`src/rtl/mem_access_unit_pkg.sv`:
```
// Shared definitions for the memory access unit: size codes, FSM states and
// the helper that turns a size code into a byte count.
package mem_access_unit_pkg;

  localparam logic [1:0] SIZE_BYTE   = 2'b00;
  localparam logic [1:0] SIZE_HALF   = 2'b01;
  localparam logic [1:0] SIZE_WORD   = 2'b10;
  localparam logic [1:0] SIZE_DOUBLE = 2'b11;

  typedef enum logic [1:0] {
    IDLE  = 2'd0,
    BEAT0 = 2'd1,
    BEAT1 = 2'd2,
    FIN   = 2'd3
  } mau_state_t;

  function automatic logic [3:0] size_to_nbytes(input logic [1:0] size);
    return 4'd1 << size;
  endfunction

endpackage

```
`src/rtl/mau_lane_align.sv`:
```
// Combinational lane steering for mem_access_unit: store rotation, byte-enable
// generation across two words, and load gather / mask / extension.
module mau_lane_align
  import mem_access_unit_pkg::*;
#(
  parameter  int DATA_W = 32,
  localparam int BE_W   = DATA_W / 8,
  localparam int OFF_W  = $clog2(BE_W)
) (
  input  logic [OFF_W-1:0]  offset,
  input  logic [3:0]        nbytes,
  input  logic              sign_ext,
  input  logic [DATA_W-1:0] wdata,
  input  logic [DATA_W-1:0] lo_word,
  input  logic [DATA_W-1:0] hi_word,
  output logic [DATA_W-1:0] wdata_rot,
  output logic [BE_W-1:0]   be_lo,
  output logic [BE_W-1:0]   be_hi,
  output logic [DATA_W-1:0] load_data
);

  localparam logic [2*BE_W-1:0] BE_ONE = 1;

  logic [2*BE_W-1:0] be_full;
  logic [DATA_W-1:0] gathered;
  logic [DATA_W-1:0] mask;
  logic              sign_bit;
  logic [OFF_W-1:0]  src;
  logic [OFF_W:0]    pos;

  // Byte enables are computed over two adjacent words; the upper half is the
  // lane set of the second beat of a split access.
  always_comb begin
    be_full = (BE_ONE << nbytes) - BE_ONE;
    be_full = be_full << offset;
    be_lo   = be_full[BE_W-1:0];
    be_hi   = be_full[2*BE_W-1:BE_W];
  end

  always_comb begin
    wdata_rot = '0;
    gathered  = '0;
    mask      = '0;
    sign_bit  = 1'b0;
    src       = '0;
    pos       = '0;
    for (int i = 0; i < BE_W; i++) begin
      src = OFF_W'(i) - offset;
      wdata_rot[8*i +: 8] = wdata[8*src +: 8];
      // Result byte i comes from byte i+offset of the {hi,lo} word pair.
      pos = (OFF_W+1)'(i) + {1'b0, offset};
      gathered[8*i +: 8] = pos[OFF_W] ? hi_word[8*pos[OFF_W-1:0] +: 8]
                                      : lo_word[8*pos[OFF_W-1:0] +: 8];
      mask[8*i +: 8] = (4'(i) < nbytes) ? 8'hFF : 8'h00;
      if (4'(i + 1) == nbytes) sign_bit = gathered[8*i + 7];
    end
    load_data = (gathered & mask) | ((sign_ext && sign_bit) ? ~mask : '0);
  end

endmodule

```
`src/rtl/mem_access_unit.sv`:
```
// Byte/half/word/double load-store unit in front of a word-wide memory port.
// Define MAU_MISALIGN_EN to split word-crossing accesses into two beats.
module mem_access_unit
  import mem_access_unit_pkg::*;
#(
  parameter  int DATA_W = 32,
  parameter  int ADDR_W = 32,
  localparam int BE_W   = DATA_W / 8
) (
  input  logic              clk,
  input  logic              reset,
  input  logic              start,
  input  logic              is_store,
  input  logic [1:0]        size,
  input  logic              sign_ext,
  input  logic [ADDR_W-1:0] addr,
  input  logic [DATA_W-1:0] wdata,
  output logic              busy,
  output logic              done,
  output logic              err,
  output logic [DATA_W-1:0] rdata,
  output logic              mem_req,
  output logic              mem_we,
  output logic [ADDR_W-1:0] mem_addr,
  output logic [BE_W-1:0]   mem_be,
  output logic [DATA_W-1:0] mem_wdata,
  input  logic [DATA_W-1:0] mem_rdata,
  input  logic              mem_ack
);

  localparam int OFF_W = $clog2(BE_W);
`ifdef MAU_MISALIGN_EN
  localparam bit SPLIT_EN = 1'b1;
`else
  localparam bit SPLIT_EN = 1'b0;
`endif

  mau_state_t state, state_next;

  logic              store_q;
  logic [1:0]        size_q;
  logic              sign_q;
  logic [ADDR_W-1:0] addr_q;
  logic [DATA_W-1:0] wdata_q;
  logic              err_q;
  logic [DATA_W-1:0] lo_q;
  logic [DATA_W-1:0] hi_q;

  logic [3:0]        in_nbytes;
  logic              in_misaligned;
  logic              in_illegal;
  logic [ADDR_W-1:0] word_addr;
  logic [DATA_W-1:0] wdata_rot;
  logic [BE_W-1:0]   be_lo;
  logic [BE_W-1:0]   be_hi;
  logic [DATA_W-1:0] load_data;
  logic              crossing;

  // Legality is judged on the raw inputs so an illegal access never reaches BEAT0.
  always_comb begin
    in_nbytes     = size_to_nbytes(size);
    in_misaligned = |(addr[OFF_W-1:0] & OFF_W'(in_nbytes - 4'd1));
    in_illegal    = ((size == SIZE_DOUBLE) && (DATA_W == 32)) ||
                    (!SPLIT_EN && in_misaligned);
  end

  assign word_addr = {addr_q[ADDR_W-1:OFF_W], {OFF_W{1'b0}}};
  assign crossing  = |be_hi;

  mau_lane_align #(.DATA_W(DATA_W)) u_align (
    .offset   (addr_q[OFF_W-1:0]),
    .nbytes   (size_to_nbytes(size_q)),
    .sign_ext (sign_q),
    .wdata    (wdata_q),
    .lo_word  (lo_q),
    .hi_word  (hi_q),
    .wdata_rot(wdata_rot),
    .be_lo    (be_lo),
    .be_hi    (be_hi),
    .load_data(load_data)
  );

  always_ff @(posedge clk or posedge reset) begin
    if (reset) state <= IDLE;
    else       state <= state_next;
  end

  // Memory-side outputs depend only on state and latched fields, so they hold
  // steady through any number of wait states.
  always_comb begin
    state_next = state;
    mem_req    = 1'b0;
    mem_we     = 1'b0;
    mem_addr   = '0;
    mem_be     = '0;
    mem_wdata  = '0;
    case (state)
      IDLE: if (start) state_next = in_illegal ? FIN : BEAT0;
      BEAT0: begin
        mem_req   = 1'b1;
        mem_we    = store_q;
        mem_addr  = word_addr;
        mem_be    = be_lo;
        mem_wdata = wdata_rot;
        if (mem_ack) state_next = (SPLIT_EN && crossing) ? BEAT1 : FIN;
      end
`ifdef MAU_MISALIGN_EN
      BEAT1: begin
        mem_req   = 1'b1;
        mem_we    = store_q;
        mem_addr  = word_addr + ADDR_W'(BE_W);
        mem_be    = be_hi;
        mem_wdata = wdata_rot;
        if (mem_ack) state_next = FIN;
      end
`endif
      FIN:     state_next = IDLE;
      default: state_next = IDLE;
    endcase
  end

  always_ff @(posedge clk or posedge reset) begin
    if (reset) begin
      busy    <= 1'b0;
      done    <= 1'b0;
      err     <= 1'b0;
      rdata   <= '0;
      store_q <= 1'b0;
      size_q  <= '0;
      sign_q  <= 1'b0;
      addr_q  <= '0;
      wdata_q <= '0;
      err_q   <= 1'b0;
      lo_q    <= '0;
      hi_q    <= '0;
    end else begin
      done <= 1'b0;
      err  <= 1'b0;
      case (state)
        IDLE: if (start) begin
          busy    <= 1'b1;
          store_q <= is_store;
          size_q  <= size;
          sign_q  <= sign_ext;
          addr_q  <= addr;
          wdata_q <= wdata;
          err_q   <= in_illegal;
        end
        BEAT0: if (mem_ack) lo_q <= mem_rdata;
`ifdef MAU_MISALIGN_EN
        BEAT1: if (mem_ack) hi_q <= mem_rdata;
`endif
        FIN: begin
          busy <= 1'b0;
          done <= 1'b1;
          err  <= err_q;
          if (!err_q && !store_q) rdata <= load_data;
        end
        default: ;
      endcase
    end
  end

endmodule
```
`config.mk`:
```
export PLATFORM = ihp-sg13g2
export DESIGN_NAME = mem_access_unit
export DESIGN_NICKNAME = d
export VERILOG_FILES = /design/src/rtl/mem_access_unit_pkg.sv /design/src/rtl/mau_lane_align.sv /design/src/rtl/mem_access_unit.sv
export SDC_FILE = /design/constraint.sdc
export NUM_CORES = 1
export LEC_CHECK = 0
export BUFFER_PORTS_ARGS = -buffer_cell sg13g2_buf_2
export CELL_PAD_IN_SITES_DETAIL_PLACEMENT = 2
export CELL_PAD_IN_SITES_GLOBAL_PLACEMENT = 2
export CORE_AREA = 18 18 211 214
export DETAILED_ROUTE_END_ITERATION = 8
export DIE_AREA = 0 0 229 232
export HOLD_SLACK_MARGIN = 0.1
export PLACE_DENSITY_LB_ADDON = 0.1
export REMOVE_ABC_BUFFERS = 1
export SYNTH_ARGS = -nofsm -noshare
export SYNTH_HDL_FRONTEND = slang
export SYNTH_HIERARCHICAL = 1
export SYNTH_SLANG_ARGS = --single-unit
```
`constraint.sdc`:
```
create_clock -name clk -period 3.13 [get_ports clk]
set_input_delay 0.1565 -clock clk [delete_from_list [all_inputs] [get_ports clk]]
set_output_delay 0.1565 -clock clk [all_outputs]
set_load 0.005 [all_outputs]
```
==> run_results.csv, run 1 <==
group,metric,value,unit
clock_network,cts.sinks,138,
run_status,status,"complete, but fails checks",
sta,setup_viol,0,
floorplanning,die_height,232,um
worst_setup_path,critPathCaptureType,"output pin",
cells_and_area,fin_nets,1121,
synth,syn_avg_cell_area,24.2,um2
sta,drv_fanout,1,
floorplanning,ios,209,
worst_setup_path,crit_arrival,1860,ps
route,routedWlPerCell,35.0,um
cells_and_area,post-route-util,51.6,%
worst_setup_path,critPathKind,"register to output pin",
pwr,cellPowerDensity,532,nW/um2
pwr,p_leak,1270,nW
worst_setup_path,r2r_setup_slack,1260,ps
cells_and_area,design_area,19200,um2
clock_network,post_cts_resized,0,
floorplanning,initial_utilization,38.3,%
place,place.gp.congestion,0.582,
clock_network,clk_latency,370,ps
place,dpl.hpwl,26800,um
worst_setup_path,cp-start-kind,"register",
sta,fin_skew,6.29,ps
route,vias,5883,
route,ant_nets,0,
worst_setup_path,path_cells,"nor2b_2 > buf_1 > buf_1 > buf_1 > buf_1 > and2_1 > buf_2",
place,placed_area,15900,um2
sta,worst_slew_pin_slew,737,ps
clock_network,htree_levels,5,
synth,syn_area,14200,um2
clock_network,root_buffer,"buf_8",
pwr,ir_drop,10.7,mV
global_routing,grt_pass1_wl,54100,um
sta,timing.final.crit_period,2020,ps
floorplanning,dieArea,53100,um2
synth,yosysWarnings,4,
worst_setup_path,r2r-start,"size_q[0]",
global_routing,overflow,0,
sta,holdWs,126,ps
cells_and_area,areaGrowthSynthToFinish,34.6,%
worst_setup_path,critPathSlowestCell,"nor2b_2",
floorplanning,die_w,229,um
worst_setup_path,max_stage_delay,260,ps
global_routing,antenna_found_initial,0,
sta,setup_tns,0,ps
worst_setup_path,crit_path_frequent_cell,"buf_1",
sta,post-route-period-util,64.6,%
cells_and_area,final_layout_size_suffix_gt1_share,26.0,%
global_routing,grt_max_degree,17,
pwr,power.total,10.2,mW
clock_network,clkTransAtPathRegs,30,ps
sta,clock.fmax,495,MHz
sta,slew_headroom,70.6,%
synth,syn_inst,589,
worst_setup_path,required,2970,ps
route,drt_pass1_iterations,4,
worst_setup_path,ff2ff_path_depth,8,
worst_setup_path,cp-startpoint,"state[0]",
route,viasPerCell,5.74,
floorplanning,nWellTaps,0,
global_routing,grt_usage,8.95,%
run_status,violations,"max-fanout violations",
clock_network,hold_buffers,101,
sta,slew_viol_final,0,
worst_hold_path,hold_class,"primary input to asynchronous set/reset pin",
route,drt_wl_total,35800,um
clock_network,cts-buffers-inserted,49,
cells_and_area,n_antenna_cell,0,
worst_setup_path,timing.rr.end,"rdata[19]",
floorplanning,core-area,37100,um2
clock_network,cts_buffer_depth,3,
floorplanning,rows,51,
sta,hold_viol_final,0,
route,drt_iter0_drc,243,
place,numPortBuffers,206,
global_routing,grt_pass1_vias,6813,
clock_network,cts_setup_buffers,0,
sta,rsz0062_at_grt,"false",
clock_network,cts_tree,"built",
route,drc,0,
worst_setup_path,critPathMaxFanout,8,
flow_run,max_cap_violations,0,
[layout by cell type, fill, tap and decap left out, types with 10 or more instances in the layout]
cell	n
dfrbpq_1	138
buf_2	206
buf_1	73
mux4_1	32
mux2_1	199
buf_16	16
dlygate4sd3_1	101
a21o_1	18
tielo	51
and2_1	71
buf_8	33
o21ai_1	12
inv_1	24
nor2b_1	10
[cell type report]
class / count / area (um2)
multi-input combinational: 382 / 6330
sequential: 138 / 6760
timing repair buffer: 380 / 4050
tie: 51 / 370
fill: 2160 / 18000
clock inverter: 10 / 54.4
clock buffer: 49 / 1500
inverter: 15 / 83.5
[critical path, delay by kind of cell (launching register included)]
kind | cells | cell delay (ps)
flops | 1 | 210
buf+inv | 5 | 900
simple gates | 2 | 390
[worst max path at each step]
stage	end	slack [ps]	cells after the start
2_1_floorplan	addr_q[0]	-790	2
3_3_place_gp	rdata[12]	1340	7
3_5_place_dp	rdata[22]	1250	8
4_1_cts	mem_wdata[24]	1020	7
5_1_grt	mem_addr[21]	880	7
6_report	mem_addr[21]	1110	7
[power by group]
group          switching [mW]  total (mW)  internal [mW]
logic                    1.60        3.98           2.38
registers               0.438        4.02           3.58
clock network           0.657        2.18           1.52
[stage by stage]
step | setup WS, ps | instances
after global placement | 1340 | 865
after detailed placement | 1250 | 865
after global routing | 882 | 1025
after CTS | 1020 | 1025
final | 1110 | 1025
after floorplan | -787 | 586
[sequential cells by signal, summed over array words and instances (netlist names), 2 cells and up]
name     flops
wdata_q     32
state        2
rdata       32
size_q       2
lo_q        32
addr_q      32
[metal layers]
layer / wire length, um / global-route usage, % / up-vias
Metal3: 15500 / 13.9 / 32
Metal5: 0 / 0 / -
Metal4: 182 / 0 / 0
Metal2: 20100 / 22.7 / 2794
Metal1: - / - / 3057
(Power assumes the default switching activity.)
==> run 2, diff against run 1 <==
--- a/config.mk
+++ b/config.mk
@@ -8,9 +8,9 @@
 export BUFFER_PORTS_ARGS = -buffer_cell sg13g2_buf_2
 export CELL_PAD_IN_SITES_DETAIL_PLACEMENT = 2
 export CELL_PAD_IN_SITES_GLOBAL_PLACEMENT = 2
-export CORE_AREA = 18 18 211 214
+export CORE_AREA = 18 18 222 225
 export DETAILED_ROUTE_END_ITERATION = 8
-export DIE_AREA = 0 0 229 232
+export DIE_AREA = 0 0 240 243
 export HOLD_SLACK_MARGIN = 0.1
 export PLACE_DENSITY_LB_ADDON = 0.1
 export REMOVE_ABC_BUFFERS = 1
==> constraint.sdc (replaced) <==
create_clock -name clk -period 1.7 [get_ports clk]
set_input_delay 0.085 -clock clk [delete_from_list [all_inputs] [get_ports clk]]
set_output_delay 0.085 -clock clk [all_outputs]
set_load 0.005 [all_outputs]
==> run 2 against run 1 <==
  * The run still ends with max-fanout violations unresolved
  * Worst setup slack worse by 1000 ps
  * Cell area grew 1.7%
  * Core utilization down 4.7 points
  * Non-clock buffer count rose by 24
  * Critical endpoint is now rdata[30]
  * Largest power group is now combinational logic
==> run_results.csv, run 2 (synthesized netlist as in run 1, its figures left out) <==
group,metric,value,unit
route,drt_wl_total,35800,um
global_routing,grt_max_degree,17,
global_routing,grt_pass1_wl,53300,um
worst_setup_path,critPathCaptureType,"register",
pwr,p_leak,1540,nW
route,drc,0,
worst_setup_path,critPathSlowestCell,"dfrbpq_1",
route,viasPerCell,5.61,
sta,worst_slew_pin_slew,421,ps
pwr,cellPowerDensity,970,nW/um2
route,wl_metal2,19900,um
cells_and_area,fin_nets,1145,
floorplanning,initial_utilization,34.2,%
worst_setup_path,path_cells,"nor2b_2 > buf_1 > mux4_1 > mux2_1 > nand3_1 > o21ai_1 > a21o_1 > mux2_2",
clock_network,root_buffer,"buf_8",
worst_setup_path,crit_family,"multiplexers",
floorplanning,nWellTaps,0,
route,drt_pass1_iterations,4,
cells_and_area,mostFrequentLayoutCell,"buf_2",
sta,fin_skew,6.68,ps
sta,timing.final.crit_period,1600,ps
place,place.gp.congestion,0.536,
sta,hold_viol_final,0,
worst_setup_path,cp-start-kind,"register",
route,vias,5885,
clock_network,htree_levels,5,
place,numPortBuffers,206,
worst_setup_path,max_stage_delay,230,ps
flow_run,max_cap_violations,0,
floorplanning,die_height,243,um
worst_setup_path,critPathMaxFanout,8,
cells_and_area,areaGrowthSynthToFinish,36.9,%
clock_network,clk_latency,370,ps
route,routedWlPerCell,34.1,um
clock_network,cts.sinks,138,
clock_network,cts_tree,"built",
worst_setup_path,path_buf_inv,1,
floorplanning,dieArea,58300,um2
worst_setup_path,critPathKind,"register to register",
sta,drv_fanout,1,
global_routing,grt_pass1_vias,6849,
global_routing,overflow,0,
place,dpl.hpwl,27000,um
route,drt_iter0_drc,220,
global_routing,antenna_found_initial,0,
clock_network,cts_buffer_depth,3,
global_routing,grt_usage,8.12,%
route,ant_nets,0,
floorplanning,ios,209,
sta,setup_tns,0,ps
sta,post-route-period-util,94.4,%
sta,slew_viol_final,0,
run_status,violations,"max-fanout violations",
run_status,status,"complete, but fails checks",
floorplanning,core-area,41500,um2
clock_network,clkTransAtPathRegs,30,ps
sta,clock.fmax,623,MHz
worst_setup_path,required,1950,ps
route,wl_metal4,94,um
sta,slew_headroom,83.2,%
clock_network,cts-buffers-inserted,49,
worst_setup_path,crit_arrival,1850,ps
cells_and_area,n_antenna_cell,0,
floorplanning,rows,54,
route,routed-wl-metal3,15800,um
pwr,ir_drop,9.98,mV
cells_and_area,final_layout_size_suffix_gt1_share,27.9,%
cells_and_area,final_cell_mix,"buf_2, mux2_1, dfrbpq_1",
floorplanning,die_w,240,um
sta,setup_viol,0,
cells_and_area,post-route-util,46.9,%
pwr,power.total,18.9,mW
worst_hold_path,hold_class,"primary input to asynchronous set/reset pin",
==> run 2: cell count changes in the layout (fill, tap and decap cells not counted) <==
cell / before / now
dlygate4sd3_1: 101 / 104
nor2b_2: 1 / 2
dfrbpq_1: 138 / 137
buf_1: 73 / 69
buf_2: 206 / 225
nor2b_1: 10 / 9
dfrbpq_2: 0 / 1
buf_4: 0 / 2
buf_8: 33 / 37
==> run 2: per-stage QoR <==
stage	setup WS, ps	hold slack [ps]	instance area, um2	instances
2_1_floorplan	-2220	190	13500	586
3_3_place_gp	101	275	16200	884
3_5_place_dp	45.1	277	16200	884
4_1_cts	3.80	123	19400	1047
5_1_grt	-35.4	132	19500	1049
6_report	95.7	124	19500	1049
==> run 2: power by group <==
| group | total [mW] | switching (mW) | internal (mW) |
|---|---|---|---|
| clock network | 4.03 | 1.22 | 2.81 |
| registers | 7.39 | 0.795 | 6.59 |
| logic | 7.47 | 2.94 | 4.53 |
| total | 18.9 | 4.96 | 13.9 |
==> run 2: worst reg2reg max path: cells and delay by family (launching register included) <==
kind	cells	stage delay [ps]
AO/OA/AOI/OAI	2	390
flip-flops	1	230
multiplexers	3	410
AND/OR/NAND/NOR	2	280
buffers and inverters	1	180
==> run 2: worst paths after layout <==
path / slack (ps) / cells after the start / startpoint / endpoint
setup / recovery: 100 / 8 / size_q[0] / rdata[30]
hold / removal: 120 / 3 / reset / rdata[18]
setup reg to reg: 100 / 8 / size_q[0] / rdata[30]
hold reg to reg: 290 / 2 / busy / busy
max in group asynchronous: 1080 / 5 / reset / rdata[31]
min in group clk: 270 / 3 / addr[10] / addr_q[10]
==> run 2: layout make-up <==
| cell class | instances | area (um2) |
|---|---|---|
| flip-flops and latches | 138 | 6760 |
| inverters | 15 | 83.5 |
| multi-input cells | 382 | 6330 |
| clock inverters | 10 | 54.4 |
| tie cells | 51 | 370 |
| fillers | 2486 | 22100 |
| clock buffers | 49 | 1500 |
| repair buffers | 404 | 4360 |
==> run 2: layer usage <==
layer | vias to the layer above | part of all wire (%) | global-route usage, %
Metal1 | 3119 | - | -
Metal2 | 2743 | 56 | 20.8
Metal3 | 23 | 44 | 12.6
Metal4 | 0 | 0.26 | 0
Metal5 | - | 0 | 0
==> run 2: timing repair <==
item                                   CTS  global route
pin swaps                                0             1
setup endpoints to repair               19            51
setup buffers                            0             2
endpoints found under the hold margin  104             0
resized for setup                        5             8
hold buffers                           104             0
==> run 3, diff against run 2 <==
==> constraint.sdc (replaced) <==
create_clock -name clk -period 1.7 [get_ports clk]
set_input_delay 0.17 -clock clk [delete_from_list [all_inputs] [get_ports clk]]
set_output_delay 0.17 -clock clk [all_outputs]
set_load 0.005 [all_outputs]
==> run 3 against run 2 <==
  * The run still ends with max-fanout violations unresolved
  * Total power up 0.45%
  * Worst hold slack better by 45 ps
  * Sequential cell count unchanged
  * Sequential power about the same
  * Worst setup slack better by 5.3 ps
  * Largest power group unchanged
  * Global-route usage up 0.096 points
==> run_results.csv, run 3 (synthesized netlist as in run 1, its figures left out) <==
group,metric,value,unit
worst_hold_path,hold_class,"primary input to register",
floorplanning,die_w,240,um
run_status,status,"complete, but fails checks",
place,place.gp.congestion,0.544,
sta,worst_slew_pin_slew,475,ps
route,ant_nets,0,
sta,timing.final.crit_period,1600,ps
worst_setup_path,crit_arrival,1850,ps
clock_network,cts_buffer_depth,3,
run_status,violations,"max-fanout violations",
clock_network,clk_latency,370,ps
floorplanning,ios,209,
place,pre_cts_ws,27.7,ps
cells_and_area,areaGrowthSynthToFinish,37.1,%
worst_setup_path,max_stage_delay,230,ps
sta,timing.final.ws_setup,101,ps
floorplanning,nWellTaps,0,
cells_and_area,layout.cells.non_filler,1056,
clock_network,root_buffer,"buf_8",
pwr,p_leak,1540,nW
cells_and_area,seq_area,6760,um2
sta,fin_skew,5.63,ps
floorplanning,die_height,243,um
pwr,intPower,14.0,mW
floorplanning,dieArea,58300,um2
clock_network,cts_tree,"built",
route,drt_pass1_iterations,4,
global_routing,grt_pass1_wl,53900,um
route,drt_iter0_drc,239,
place,placedCellCount,892,
global_routing,overflow,0,
clock_network,clkTransAtPathRegs,20,ps
route,viasPerCell,5.62,
worst_setup_path,r2r_setup_slack,100,ps
sta,drv_fanout,1,
worst_setup_path,cp-start-kind,"register",
route,routedWlPerCell,34.4,um
global_routing,grt_usage,8.22,%
pwr,p_comb_share,39.9,%
cells_and_area,final_layout_size_suffix_gt1_share,28.7,%
worst_hold_path,hold_depth,3,
clock_network,htree_levels,5,
pwr,cellPowerDensity,973,nW/um2
worst_setup_path,critPathSlowestCell,"o21ai_1",
sta,hold_viol_final,0,
global_routing,antenna_found_initial,0,
worst_setup_path,critPathKind,"register to register",
pwr,clkPwrFrac,21.1,%
clock_network,cts-buffers-inserted,49,
sta,slew_viol_final,0,
sta,clock.fmax,625,MHz
cells_and_area,multiInputGateArea,6340,um2
sta,setup_viol,0,
cells_and_area,final_cell_mix,"buf_2, mux2_1, dfrbpq_1",
pwr,sw_frac_of_total,26.4,%
cells_and_area,fin_nets,1152,
worst_setup_path,crit_path_frequent_cell,"buf_1",
cells_and_area,n_antenna_cell,0,
worst_setup_path,required,1950,ps
global_routing,grt_pass1_vias,6876,
route,vias,5931,
route,drt_wl_total,36300,um
flow_run,max_cap_violations,0,
pwr,power.share.sequential,39.0,%
pwr,ir_drop,11.2,mV
place,numPortBuffers,206,
route,drc,0,
floorplanning,rows,54,
global_routing,grt_max_degree,17,
pwr,power_switching,5.02,mW
clock_network,cts.sinks,138,
cells_and_area,mostFrequentLayoutCell,"buf_2",
sta,slew_headroom,81.1,%
worst_setup_path,path_cells,"nor2b_2 > buf_1 > buf_1 > mux4_1 > mux2_1 > nand3_1 > o21ai_1 > a21o_1 > mux2_2",
sta,post-route-period-util,94.1,%
place,dpl.hpwl,27400,um
cells_and_area,n_fill_cell,2469,
worst_setup_path,critPathMaxFanout,8,
floorplanning,core-area,41500,um2
floorplanning,initial_utilization,34.2,%
worst_setup_path,ff2ff_path_depth,9,
worst_setup_path,critPathCaptureType,"register",
run 3: changes by cell type in the layout (fill, tap and decap cells not counted), sizes merged:
| cell | before | now |
|---|---|---|
| buf | 349 | 359 |
| dlygate4sd3 | 104 | 101 |
run 3: path summary, 6_finish.rpt:
kind | start | endpoint
setup reg to reg | size_q[0] | rdata[29]
hold reg to reg | busy | busy
hold / removal | mem_ack | lo_q[27]
min in group asynchronous | reset | wdata_q[14]
setup / recovery | size_q[0] | rdata[29]
max in group asynchronous | reset | rdata[31]
run 3: what timing repair did:
action / CTS / global route
setup endpoints to repair: 48 / 46
resized for setup: 11 / 9
hold endpoints to repair: 104 / 0
hold buffers: 101 / 0
pin swaps: 1 / 0
setup buffers: 2 / 2
run 3: power groups by stage:
stage               Combinational [mW]  Clock [mW]  Sequential (mW)
finish                            7.57        4.00             7.40
global route                      8.23        4.22             7.56
CTS                               7.62        4.07             7.41
detailed placement                7.37           0             7.43
global placement                  7.20           0             7.37
floorplan                         5.27           0             7.44
run 3: area by class of cell:
cell class | instances | share of cell area (%)
Timing Repair Buffer | 411 | 22.5
Sequential cell | 138 | 34.7
Clock inverter | 10 | 0.279
Multi-Input combinational cell | 382 | 32.5
Inverter | 15 | 0.437
Tie cell | 51 | 1.90
Clock buffer | 49 | 7.71
run 3: per-layer routing:
| layer | share of wire (%) | track usage [%] | routed length [um] | up-vias |
|---|---|---|---|---|
| Metal5 | 0 | 0 | 0 | - |
| Metal4 | 0.72 | 0 | 263 | 0 |
| Metal2 | 56 | 21.2 | 20200 | 2764 |
| Metal3 | 44 | 12.6 | 15900 | 42 |
| Metal1 | - | - | - | 3125 |
run 3: critical path, delay by kind of cell, from the launching register on:
family,cells,cell delay (ps)
compound gates,2,410
mux,3,390
simple gates,2,240
flops,1,220
buf+inv,2,210
run 3: metrics by stage:
step	TNS, ps	hold slack (ps)	util [%]	instance area [um2]	power [mW]
6_report	0	169	47.0	19500	19.0
4_1_cts	0	156	46.9	19500	19.1
5_1_grt	-40.4	168	47.0	19500	20.0
3_5_place_dp	0	284	39.0	16200	14.8
3_3_place_gp	0	276	39.0	16200	14.6
2_1_floorplan	-338230	265	-	13500	12.7
